--- src/rtl/hsv_core_trap_seq.sv ---
// Trap and flush sequencer for the hsv_core commit stage: arbitrates traps, mret,
// explicit flushes, interrupts and wfi, and drives the global flush handshake.

package hsv_core_trap_seq_pkg;
    localparam int unsigned XLEN    = 32;
    localparam int unsigned CAUSE_W = 5;
    typedef logic [CAUSE_W-1:0] exception_t;
endpackage

module hsv_core_trap_seq
    import hsv_core_trap_seq_pkg::*;
#(
    parameter logic [31:0] RESET_PC = 32'h0000_0000
) (
    input  logic             clk_core,
    input  logic             rst_core_n,
    input  logic             ctrl_flush_begin,
    input  logic             ctrl_commit,
    input  logic             ctrl_trap,
    input  logic             ctrl_mode_return,
    input  logic             ctrl_wait_irq,
    input  exception_t       ctrl_trap_cause,
    input  logic [XLEN-1:0]  ctrl_trap_value,
    input  logic [XLEN-1:0]  ctrl_next_pc,
    output logic             ctrl_begin_irq,
    input  logic             irq_pending_i,
    input  exception_t       irq_cause_i,
    input  logic [XLEN-1:0]  mtvec_i,
    input  logic [XLEN-1:0]  mepc_i,
    output logic             flush_req,
    output logic [XLEN-1:0]  flush_target,
    input  logic             flush_ack_i,
    output logic             trap_o,
    output logic             trap_irq_o,
    output exception_t       trap_cause_o,
    output logic [XLEN-1:0]  trap_value_o,
    output logic [XLEN-1:0]  trap_epc_o,
    output logic             mret_o
);

    typedef enum logic [1:0] {
        RUN     = 2'd0,
        FLUSH   = 2'd1,
        RELEASE = 2'd2,
        WFI     = 2'd3
    } state_t;

    state_t          state_q, state_d;
    logic            flush_req_q, flush_req_d;
    logic [XLEN-1:0] flush_target_q, flush_target_d;
    logic            trap_q, trap_d;
    logic            trap_irq_q, trap_irq_d;
    exception_t      trap_cause_q, trap_cause_d;
    logic [XLEN-1:0] trap_value_q, trap_value_d;
    logic [XLEN-1:0] trap_epc_q, trap_epc_d;
    logic            mret_q, mret_d;
    logic            flush_pend_q, flush_pend_d;
    logic            irq_pend_q, irq_pend_d;
    logic            take_irq;

    // Next-state and registered-output computation; flush_pend/irq_pend hold what commit saw last cycle
    always_comb begin
        state_d        = state_q;
        flush_target_d = flush_target_q;
        trap_d         = 1'b0;
        trap_irq_d     = 1'b0;
        mret_d         = 1'b0;
        trap_cause_d   = trap_cause_q;
        trap_value_d   = trap_value_q;
        trap_epc_d     = trap_epc_q;
        flush_pend_d   = 1'b0;
        irq_pend_d     = 1'b0;
        ctrl_begin_irq = 1'b0;
        take_irq       = 1'b0;

        case (state_q)
            RUN: begin
                ctrl_begin_irq = irq_pending_i;
                flush_pend_d   = ctrl_flush_begin & ctrl_commit;
                irq_pend_d     = irq_pending_i;
                if (ctrl_trap) begin
                    trap_d         = 1'b1;
                    trap_cause_d   = ctrl_trap_cause;
                    trap_value_d   = ctrl_trap_value;
                    trap_epc_d     = ctrl_next_pc;
                    flush_target_d = mtvec_i;
                    state_d        = FLUSH;
                end else if (ctrl_mode_return) begin
                    mret_d         = 1'b1;
                    flush_target_d = mepc_i;
                    state_d        = FLUSH;
                end else if (flush_pend_q) begin
                    flush_target_d = ctrl_next_pc;
                    state_d        = FLUSH;
                end else if (irq_pend_q) begin
                    take_irq = 1'b1;
                end else if (ctrl_wait_irq) begin
                    state_d = WFI;
                end
            end
            WFI: begin
                ctrl_begin_irq = irq_pending_i;
                irq_pend_d     = irq_pending_i;
                take_irq       = irq_pend_q;
            end
            FLUSH: begin
                if (flush_ack_i) state_d = RELEASE;
            end
            RELEASE: begin
                if (!flush_ack_i) state_d = RUN;
            end
            default: state_d = FLUSH;
        endcase

        if (take_irq) begin
            trap_d         = 1'b1;
            trap_irq_d     = 1'b1;
            trap_cause_d   = irq_cause_i;
            trap_value_d   = '0;
            trap_epc_d     = ctrl_next_pc;
            flush_target_d = mtvec_i;
            state_d        = FLUSH;
        end

        flush_req_d = (state_d == FLUSH);
    end

    always_ff @(posedge clk_core or negedge rst_core_n) begin
        if (!rst_core_n) begin
            state_q        <= FLUSH;
            flush_req_q    <= 1'b1;
            flush_target_q <= RESET_PC;
            trap_q         <= 1'b0;
            trap_irq_q     <= 1'b0;
            trap_cause_q   <= '0;
            trap_value_q   <= '0;
            trap_epc_q     <= '0;
            mret_q         <= 1'b0;
            flush_pend_q   <= 1'b0;
            irq_pend_q     <= 1'b0;
        end else begin
            state_q        <= state_d;
            flush_req_q    <= flush_req_d;
            flush_target_q <= flush_target_d;
            trap_q         <= trap_d;
            trap_irq_q     <= trap_irq_d;
            trap_cause_q   <= trap_cause_d;
            trap_value_q   <= trap_value_d;
            trap_epc_q     <= trap_epc_d;
            mret_q         <= mret_d;
            flush_pend_q   <= flush_pend_d;
            irq_pend_q     <= irq_pend_d;
        end
    end

    assign flush_req    = flush_req_q;
    assign flush_target = flush_target_q;
    assign trap_o       = trap_q;
    assign trap_irq_o   = trap_irq_q;
    assign trap_cause_o = trap_cause_q;
    assign trap_value_o = trap_value_q;
    assign trap_epc_o   = trap_epc_q;
    assign mret_o       = mret_q;

endmodule

--- config.mk ---
export PLATFORM = ihp-sg13g2
export DESIGN_NAME = hsv_core_trap_seq
export DESIGN_NICKNAME = d
export VERILOG_FILES = /design/src/rtl/hsv_core_trap_seq.sv
export SDC_FILE = /design/constraint.sdc
export NUM_CORES = 1
export LEC_CHECK = 0
export BUFFER_PORTS_ARGS = -buffer_cell sg13g2_buf_1
export CAP_MARGIN = 20
export CORE_UTILIZATION = 53
export DETAILED_ROUTE_END_ITERATION = 8
export HOLD_SLACK_MARGIN = 0.1
export PLACE_DENSITY_LB_ADDON = 0.3
export SLEW_MARGIN = 10
export SYNTH_ARGS = -nofsm -noshare
export SYNTH_HDL_FRONTEND = slang
export SYNTH_SLANG_ARGS = --single-unit
--- constraint.sdc ---
create_clock -name clk_core -period 2.6 [get_ports clk_core]
set_input_delay 0.39 -clock clk_core [delete_from_list [all_inputs] [get_ports clk_core]]
set_output_delay 0.39 -clock clk_core [all_outputs]
set_load 0.005 [all_outputs]
==> results of run 1 <==
[area by class of cell]
cell class / count / area (um2)
Sequential cell: 109 / 5340
Fill cell: 933 / 6153
Inverter: 5 / 27.22
Multi-Input combinational cell: 343 / 3524
Timing Repair Buffer: 312 / 2266
Clock inverter: 3 / 16.33
Clock buffer: 17 / 391.9
[registers in the layout, indices dropped and copies added (netlist names)]
register,count
flush_pend_q,1
flush_req,1
flush_target,32
irq_pend_q,1
mret_o,1
state_q,2
trap_cause_o,5
trap_epc_o,32
trap_irq_o,1
trap_o,1
trap_value_o,32
[tightest hold or removal path: cells and delay by family]
| kind | cells | cell delay, ps |
|---|---|---|
| AOI/OAI and AO/OA | 1 | 40 |
| buffers and inverters | 2 | 80 |
[power by group]
| part | switching [mW] | internal (mW) |
|---|---|---|
| registers | 0.249 | 3.35 |
| clock network | 0.394 | 0.468 |
| logic | 0.941 | 0.806 |
| total | 1.58 | 4.62 |
[metal layers]
metal	routed length, um	vias to the layer above	share of wire (%)	GRT usage [%]
Metal5	0	-	0	0
Metal1	-	2341	-	-
Metal2	12410	2085	55	27.45
Metal3	9831	89	43	16.06
Metal4	416	0	1.8	0
[kinds of logic (layout without fill, tap and decap cells)]
logic type / count (synthesis) / after routing / synth area share (%)
DFF: 109 / 109 / 55.79
and+or+nand+nor: 160 / 160 / 12.64
AOI/OAI and AO/OA: 119 / 119 / 11.47
buffers and inverters: 44 / 337 / 7.393
muxes: 64 / 64 / 12.70
[per-stage QoR]
| stage | cells | setup slack [ps] | cell area, um2 | hold slack, ps | util (%) |
|---|---|---|---|---|---|
| floorplan | 496 | 1346 | 9571 | 269.9 | - |
| global placement | 769 | 833.3 | 11160 | 270.4 | 62.97 |
| detailed placement | 769 | 785.8 | 11160 | 275.4 | 62.97 |
| CTS | 789 | 1083 | 11570 | 202.0 | 65.27 |
| global route | 789 | 940.8 | 11570 | 186.7 | 65.27 |
| finish | 789 | 1070 | 11570 | 212.4 | 65.27 |
[cells in the final DEF (no fill, tap or decap), types with 2 or more instances in the layout]
master,n
and2_1,7
nor2_1,36
o21ai_1,72
dfrbpq_1,109
inv_1,8
mux2_1,34
nand2_1,105
buf_1,311
mux2_2,30
buf_8,16
nor3_1,3
nor2b_1,4
a21o_1,2
a21oi_1,43
[worst paths after layout]
check                                       from                to  cells after the start
worst max-delay path                  state_q[0]  flush_target[31]                      8
worst min-delay path               irq_pending_i        irq_pend_q                      3
worst max register to register        state_q[0]  flush_target[31]                      8
worst min register to register  flush_target[23]  flush_target[23]                      2
max in group asynchronous             rst_core_n  trap_value_o[28]                      4
min in group asynchronous             rst_core_n   flush_target[5]                      1
==> results.cfg, run 1 <==
[setup_path]
slowest_delay_ps = 220
path_buf_inv = 3
critical-path-slowest-cell = a21o_1
crit_type = flop to flop
path_cells = buf_1, nor2b_1, a21o_2, a21o_1, buf_1, buf_1, o21ai_1, o21ai_1
cpLargestDelayFamily = compound AO/OA/AOI/OAI gates
cp.arrival_ps = 1740
end_kind = flop
r2r_setup_slack_ps = 1070
cp.required_ps = 2810
cp-start-kind = flop
cp_common_cell = buf_1
worstPathMaxFanout = 8

[run_status]
violations = max-fanout violations
status = complete, but fails checks

[clock_tree]
clk_latency_ps = 340
cts_tree = done
cts_made_buffers = 17
root_buffer = buf_4
clk_pin_slew_ps = 40
clock_path_buffers = 2
postCtsSetupBuffers = 0
cts_resized = 0
h-tree-depth = 4
clock_sinks = 109
postCtsHoldBufs = 0

[yosys]
synth_area_leaders = dfrbpq_1 (56%), nand2_1 (8.0%), o21ai_1 (6.8%)
yosys_warnings = 1
synth_top_area_cell = dfrbpq_1
netlist_area_um2 = 9571
synth_nets = 643
synth_flop_cell = dfrbpq_1
synth.avg_cell_area_um2 = 19.30
synth_cell_type_count = 25
synth.most_common_cell = dfrbpq_1
ys_seq_area_share_pct = 55.79
syn_inst = 496
yosysTopAreaCellShare_pct = 55.79
netlist_top_cells_count = dfrbpq_1 (109), nand2_1 (105), o21ai_1 (72), a21oi_1 (43), nor2_1 (36)
ys_ff_latch = 109

[power_and_ir_drop]
power_density_nw_per_um2 = 536.9
power_mw = 6.210
p_leak_nw = 442.0
max-vdd-ir-drop_v = 0.005743

[global_route]
grt_overflow_total = 0
grt_pass1_wl_um = 33920
antenna_found_initial = 0
grt_pass1_vias = 4728
grt_max_degree = 17
grt_usage_pct = 10.56

[floorplanning]
io_pins = 253
die_area_um2 = 28690
coreArea_um2 = 17720
die_w_um = 169.4
taps = 0
die_h_um = 169.4
start_util_pct = 54.02
rows = 35

[placed_design]
globalplace.congestion = 0.5902
dp_hpwl_um = 19250
numPortBuffers = 252

[timing]
fin_crit_ps = 1530
min_period_over_period_pct = 58.86
drv_fanout = 1
grt_setup_unrepaired = false
tns_ps = 0
hold_violations = 0
max-slew-margin-rel_pct = 88.62
slew_viol_final = 0
finClkSkew_ps = 3.090
worstMarginPinSlew_ps = 285.5
setup_violations = 0
fmaxAchievable_mhz = 653.4

[route]
drt_iter0_drc = 254
drc = 0
routedWlPerCell_um = 28.71
drt-total-wl_um = 22660
ant_nets = 0
via_per_inst = 5.722
vias = 4515
first_pass_iters = 4

[layout]
final_layout_size_suffix_gt1_share_pct = 6.591
nNetsFinal = 935
antenna_cells = 0
syn2layout_area_growth_pct = 20.83

[min_path]
hold_path_class = primary input to flop

[run]
drv_cap = 0
Note: power is estimated with default switching activity, not from simulation.
==> run 2, diff against run 1 <==
--- a/config.mk
+++ b/config.mk
@@ -5,9 +5,10 @@
 export SDC_FILE = /design/constraint.sdc
 export NUM_CORES = 1
 export LEC_CHECK = 0
+export ABC_AREA = 1
 export BUFFER_PORTS_ARGS = -buffer_cell sg13g2_buf_1
 export CAP_MARGIN = 20
-export CORE_UTILIZATION = 53
+export CORE_UTILIZATION = 49
 export DETAILED_ROUTE_END_ITERATION = 8
 export HOLD_SLACK_MARGIN = 0.1
 export PLACE_DENSITY_LB_ADDON = 0.3
==> constraint.sdc (replaced) <==
create_clock -name clk_core -period 1.5 [get_ports clk_core]
set_input_delay 0.225 -clock clk_core [delete_from_list [all_inputs] [get_ports clk_core]]
set_output_delay 0.225 -clock clk_core [all_outputs]
set_load 0.005 [all_outputs]
==> results.cfg, run 2 <==
[global_route]
antenna_found_initial = 0
use_metal3_pct = 16.14
grt_max_degree = 17
grt_pass1_wl_um = 42740
grt_pass1_vias = 5862
busiest_layer = Metal2
grtUsagemetal2_pct = 35.27
grt_usage_pct = 12.46
use_metal4_pct = 0.9109
grt_overflow_total = 0

[power_and_ir_drop]
swShare_pct = 27.33
internal-power_mw = 7.996
power_mw = 11.00
power_density_nw_per_um2 = 803.6
p_sw_mw = 3.008
clkPwrFrac_pct = 13.6
power_frac_comb_pct = 29.5
p_leak_nw = 431.6
max-vdd-ir-drop_v = 0.006428
pwr-share-seq_pct = 56.9

[setup_path]
critical-path-slowest-cell = dfrbpq_1
path_buf_inv = 6
crit_type = flop to flop
slowest_delay_ps = 200
cp.arrival_ps = 1540
cpLargestDelayFamily = buffers and inverters
end_kind = flop
cp.required_ps = 1700
path_cells = inv_1, nor2_2, buf_1, inv_2, nor2_2, inv_2, nand2_2, buf_2, buf_1, nand2_2, o21ai_1
cp-start-kind = flop
worstPathMaxFanout = 7

[timing]
grt_setup_unrepaired = false
hold_violations = 0
fin_crit_ps = 1338
timing.final.ws_setup_ps = 162.2
worstMarginPinSlew_ps = 240.4
max-slew-margin-rel_pct = 90.41
setup_violations = 0
tns_ps = 0
min_period_over_period_pct = 89.19
finClkSkew_ps = 4.784
drv_fanout = 1
fmaxAchievable_mhz = 747.5
holdWs_ps = 127.4
slew_viol_final = 0

[layout]
final_common_cell = buf_1
design_area_um2 = 13690
multi_input_area_um2 = 3041
regArea_um2 = 5340
mostFrequentLayoutCells = buf_1 (316), o21ai_1 (134), nand2_1 (127)
syn2layout_area_growth_pct = 45.05
fin_util_pct = 72.79
nFillCells = 826
antenna_cells = 0
nNetsFinal = 1192
stdcell_count = 1046
final_layout_size_suffix_gt1_share_pct = 5.927

[yosys]
synth.most_common_cell = o21ai_1
yosys_warnings = 1
syn_inst = 617
ys_ff_latch = 109
yosysTopAreaCellShare_pct = 56.56
synth_nets = 764
ys_seq_area_share_pct = 56.56
synth_cell_type_count = 17
synth.avg_cell_area_um2 = 15.30
synth_top_area_cell = dfrbpq_1
netlist_top_cells_count = o21ai_1 (134), nand2_1 (128), dfrbpq_1 (109), inv_1 (104), nor2_1 (41)
synth_flop_cell = dfrbpq_1
netlist_area_um2 = 9440
synth_area_leaders = dfrbpq_1 (57%), o21ai_1 (13%), nand2_1 (9.8%)

[placed_design]
numPortBuffers = 252
post_dp_cell_area_um2 = 11570
pre_cts_slack_ps = 40.74
globalplace.congestion = 0.5986
dp.cells = 921
dp_hpwl_um = 20580

[route]
wl_metal2_um = 15280
drt-total-wl_um = 27890
via_per_inst = 5.586
metal4WireLength_um = 1813
wl_metal3_um = 10790
drt_iter0_drc = 445
routedWlPerCell_um = 26.66
ant_nets = 0
first_pass_iters = 4
vias = 5843
drc = 0

[floorplanning]
die_area_um2 = 30210
start_util_pct = 50.18
die_h_um = 173.8
rows = 36
coreArea_um2 = 18810
io_pins = 253
die_w_um = 173.8
taps = 0

[clock_tree]
clk_pin_slew_ps = 40
clk_latency_ps = 340
root_buffer = buf_4
clock_path_buffers = 2
clock_sinks = 109
h-tree-depth = 4
cts_tree = done
cts_made_buffers = 17

[run_status]
violations = max-fanout violations
status = complete, but fails checks

[run]
drv_cap = 0

[min_path]
hold_path_class = primary input to flop
==> run 2: layout make-up <==
| cell class | count | share of cell area, % |
|---|---|---|
| clock buffers | 17 | 2.862 |
| clock inverters | 3 | 0.1193 |
| inverters | 107 | 4.293 |
| multi-input cells | 365 | 22.21 |
| flip-flops and latches | 109 | 39.00 |
| repair buffers | 445 | 31.52 |
==> run 2: worst paths after layout <==
kind	from	endpoint	slack, ps	cells past startpoint
setup / recovery	state_q[0]	trap_epc_o[23]	160	11
hold / removal	ctrl_trap_cause[4]	trap_cause_o[4]	130	3
setup reg to reg	state_q[0]	trap_epc_o[23]	160	11
hold reg to reg	trap_epc_o[2]	trap_epc_o[2]	300	2
max in group asynchronous	rst_core_n	trap_cause_o[1]	700	5
min in group asynchronous	rst_core_n	trap_epc_o[19]	250	1
==> run 2: logic make-up (layout without fill, tap and decap cells) <==
| logic type | count (synthesis) | after routing | share of synthesized area, % |
|---|---|---|---|
| compound gates | 174 | 174 | 16.72 |
| buf+inv | 143 | 572 | 11.26 |
| flops | 109 | 109 | 56.56 |
| simple gates | 191 | 191 | 15.45 |
==> run 2: timing repair <==
item	CTS	global route
setup buffers	0	1
setup endpoints to repair	0	47
hold endpoints to repair	103	0
gates resized for setup	0	5
hold buffers	104	0
==> run 2: metal layers <==
metal / vias to the layer above / part of all wire, %
Metal1: 2877 / -
Metal2: 2708 / 55
Metal3: 258 / 39
Metal4: 0 / 6.5
Metal5: - / 0
==> run 2: power by group through the flow <==
stage               clock network, mW  registers, mW  logic (mW)
global placement                    0           6.25        2.88
floorplan                           0           6.22        1.71
finish                           1.49           6.26        3.25
detailed placement                  0           6.27        3.01
CTS                              1.53           6.24        3.19
global route                     1.62           6.35        3.63
==> run 2: worst reg2reg max path, stage by stage (launching register included) <==
cell and delay [ps]:
dfrbpq_1 200, inv_1 50, nor2_2 60, buf_1 110, inv_2 70, nor2_2 80
inv_2 90, nand2_2 100, buf_2 150, buf_1 170, nand2_2 70, o21ai_1 50
==> run 3, diff against run 2 <==
--- a/config.mk
+++ b/config.mk
@@ -8,7 +8,9 @@
 export ABC_AREA = 1
 export BUFFER_PORTS_ARGS = -buffer_cell sg13g2_buf_1
 export CAP_MARGIN = 20
-export CORE_UTILIZATION = 49
+export CELL_PAD_IN_SITES_DETAIL_PLACEMENT = 1
+export CELL_PAD_IN_SITES_GLOBAL_PLACEMENT = 1
+export CORE_UTILIZATION = 37
 export DETAILED_ROUTE_END_ITERATION = 8
 export HOLD_SLACK_MARGIN = 0.1
 export PLACE_DENSITY_LB_ADDON = 0.3
==> results.cfg, run 3 (synthesis gave the netlist of run 2 again) <==
[global_route]
grt_overflow_total = 0
grt_pass1_wl_um = 44320
grt_usage_pct = 10.27
grt_max_degree = 17
grt_pass1_vias = 5842
antenna_found_initial = 0

[floorplanning]
die_area_um2 = 37920
coreArea_um2 = 24700
die_w_um = 194.7
rows = 41
die_h_um = 194.7
taps = 0
io_pins = 253
start_util_pct = 38.22

[timing]
holdWs_ps = 112.4
hold_violations = 0
grt_setup_unrepaired = false
drv_fanout = 1
finClkSkew_ps = 3.942
fmaxAchievable_mhz = 750.5
tns_ps = 0
max-slew-margin-rel_pct = 88.46
slew_viol_final = 0
min_period_over_period_pct = 88.83
fin_crit_ps = 1332
worstMarginPinSlew_ps = 289.4
setup_violations = 0

[clock_tree]
postCtsSetupBuffers = 0
cts_made_buffers = 17
h-tree-depth = 4
cts_tree = done
clock_sinks = 109
clk_latency_ps = 300
clock_path_buffers = 2
root_buffer = buf_8
clk_pin_slew_ps = 30

[run]
drv_cap = 0

[layout]
antenna_cells = 0
final_layout_size_suffix_gt1_share_pct = 6.175
nFillCells = 1734
mostFrequentLayoutCells = buf_1 (308), o21ai_1 (134), nand2_1 (127)
syn2layout_area_growth_pct = 42.09
regArea_um2 = 5340
final_common_cell = buf_1
fin_util_pct = 54.31
nNetsFinal = 1150
multi_input_area_um2 = 3041

[route]
topRoutingLayerUsed = Metal4
drt_iter0_drc = 303
wl_metal3_um = 11690
ant_nets = 0
drc = 0
via_per_inst = 5.382
vias = 5404
routedWlPerCell_um = 29.00
drt-total-wl_um = 29110
metal4WireLength_um = 821
first_pass_iters = 4
wl_metal2_um = 16600

[min_path]
hold_path_class = primary input to flop

[power_and_ir_drop]
internal-power_mw = 8.736
pwr-share-seq_pct = 52.9
max-vdd-ir-drop_v = 0.01378
p_leak_nw = 690.3
p_sw_mw = 3.148
clkPwrFrac_pct = 20.4
swShare_pct = 26.49
power_density_nw_per_um2 = 886.0
power_mw = 11.89
power_frac_comb_pct = 26.7

[setup_path]
crit_type = flop to flop
cp-start-kind = flop
cp.required_ps = 1670
worstPathMaxFanout = 8
cp.arrival_ps = 1500
end_kind = flop

[run_status]
violations = max-fanout violations
status = complete, but fails checks

[placed_design]
numPortBuffers = 252
globalplace.congestion = 0.6128
dp_hpwl_um = 23190
-- run 3: power by group through the flow --
stage | combinational, mW | clock [mW] | sequential, mW
2_1_floorplan | 1.71 | 0 | 6.22
3_3_place_gp | 2.90 | 0 | 6.28
3_5_place_dp | 3.04 | 0 | 6.33
4_1_cts | 3.17 | 2.47 | 6.30
5_1_grt | 3.60 | 2.57 | 6.39
6_report | 3.17 | 2.43 | 6.29
-- run 3: per-layer routing --
layer	GRT usage, %	vias up
Metal5	0	-
Metal4	0.5330	0
Metal3	14.47	89
Metal2	27.66	2531
Metal1	-	2784
-- run 3: area by class of cell --
class	instances	share of cell area, %
flip-flops and latches	109	39.81
repair buffers	403	27.43
multi-input cells	365	22.67
clock buffers	17	5.586
inverters	107	4.383
clock inverters	3	0.1217
-- run 3: critical path: stages, from the launching register on --
cell and delay (ps):
dfrbpq_1 200, inv_1 50, nor2_2 110, nand3_1 120, nand2_1 60, nand2_2 100
nand2_2 90, buf_2 140, buf_2 100, buf_2 130, o21ai_1 100
-- run 3: what timing repair did --
action                                  in CTS  in global routing
hold endpoints to repair                    69                  0
resized for setup                            0                  4
hold buffers                                70                  0
endpoints found under the setup margin       0                 59
-- run 3: through the flow --
stage / cells / instance area (um2) / worst slack [ps]
global route: 1004 / 13410 / 20.12
global placement: 912 / 11480 / 150.0
floorplan: 617 / 9440 / 446.1
CTS: 1004 / 13400 / 34.50
detailed placement: 914 / 11500 / 6.335
finish: 1004 / 13410 / 167.5
-- run 3: final timing paths --
path	start	endpoint	slack, ps	cells after the start
max in group asynchronous	rst_core_n	trap_cause_o[4]	780	3
min	mtvec_i[26]	flush_target[26]	110	3
max	state_q[0]	trap_value_o[5]	170	10
min in group asynchronous	rst_core_n	trap_value_o[10]	340	1
min reg2reg	trap_value_o[22]	trap_value_o[22]	300	2
max reg2reg	state_q[0]	trap_value_o[5]	170	10
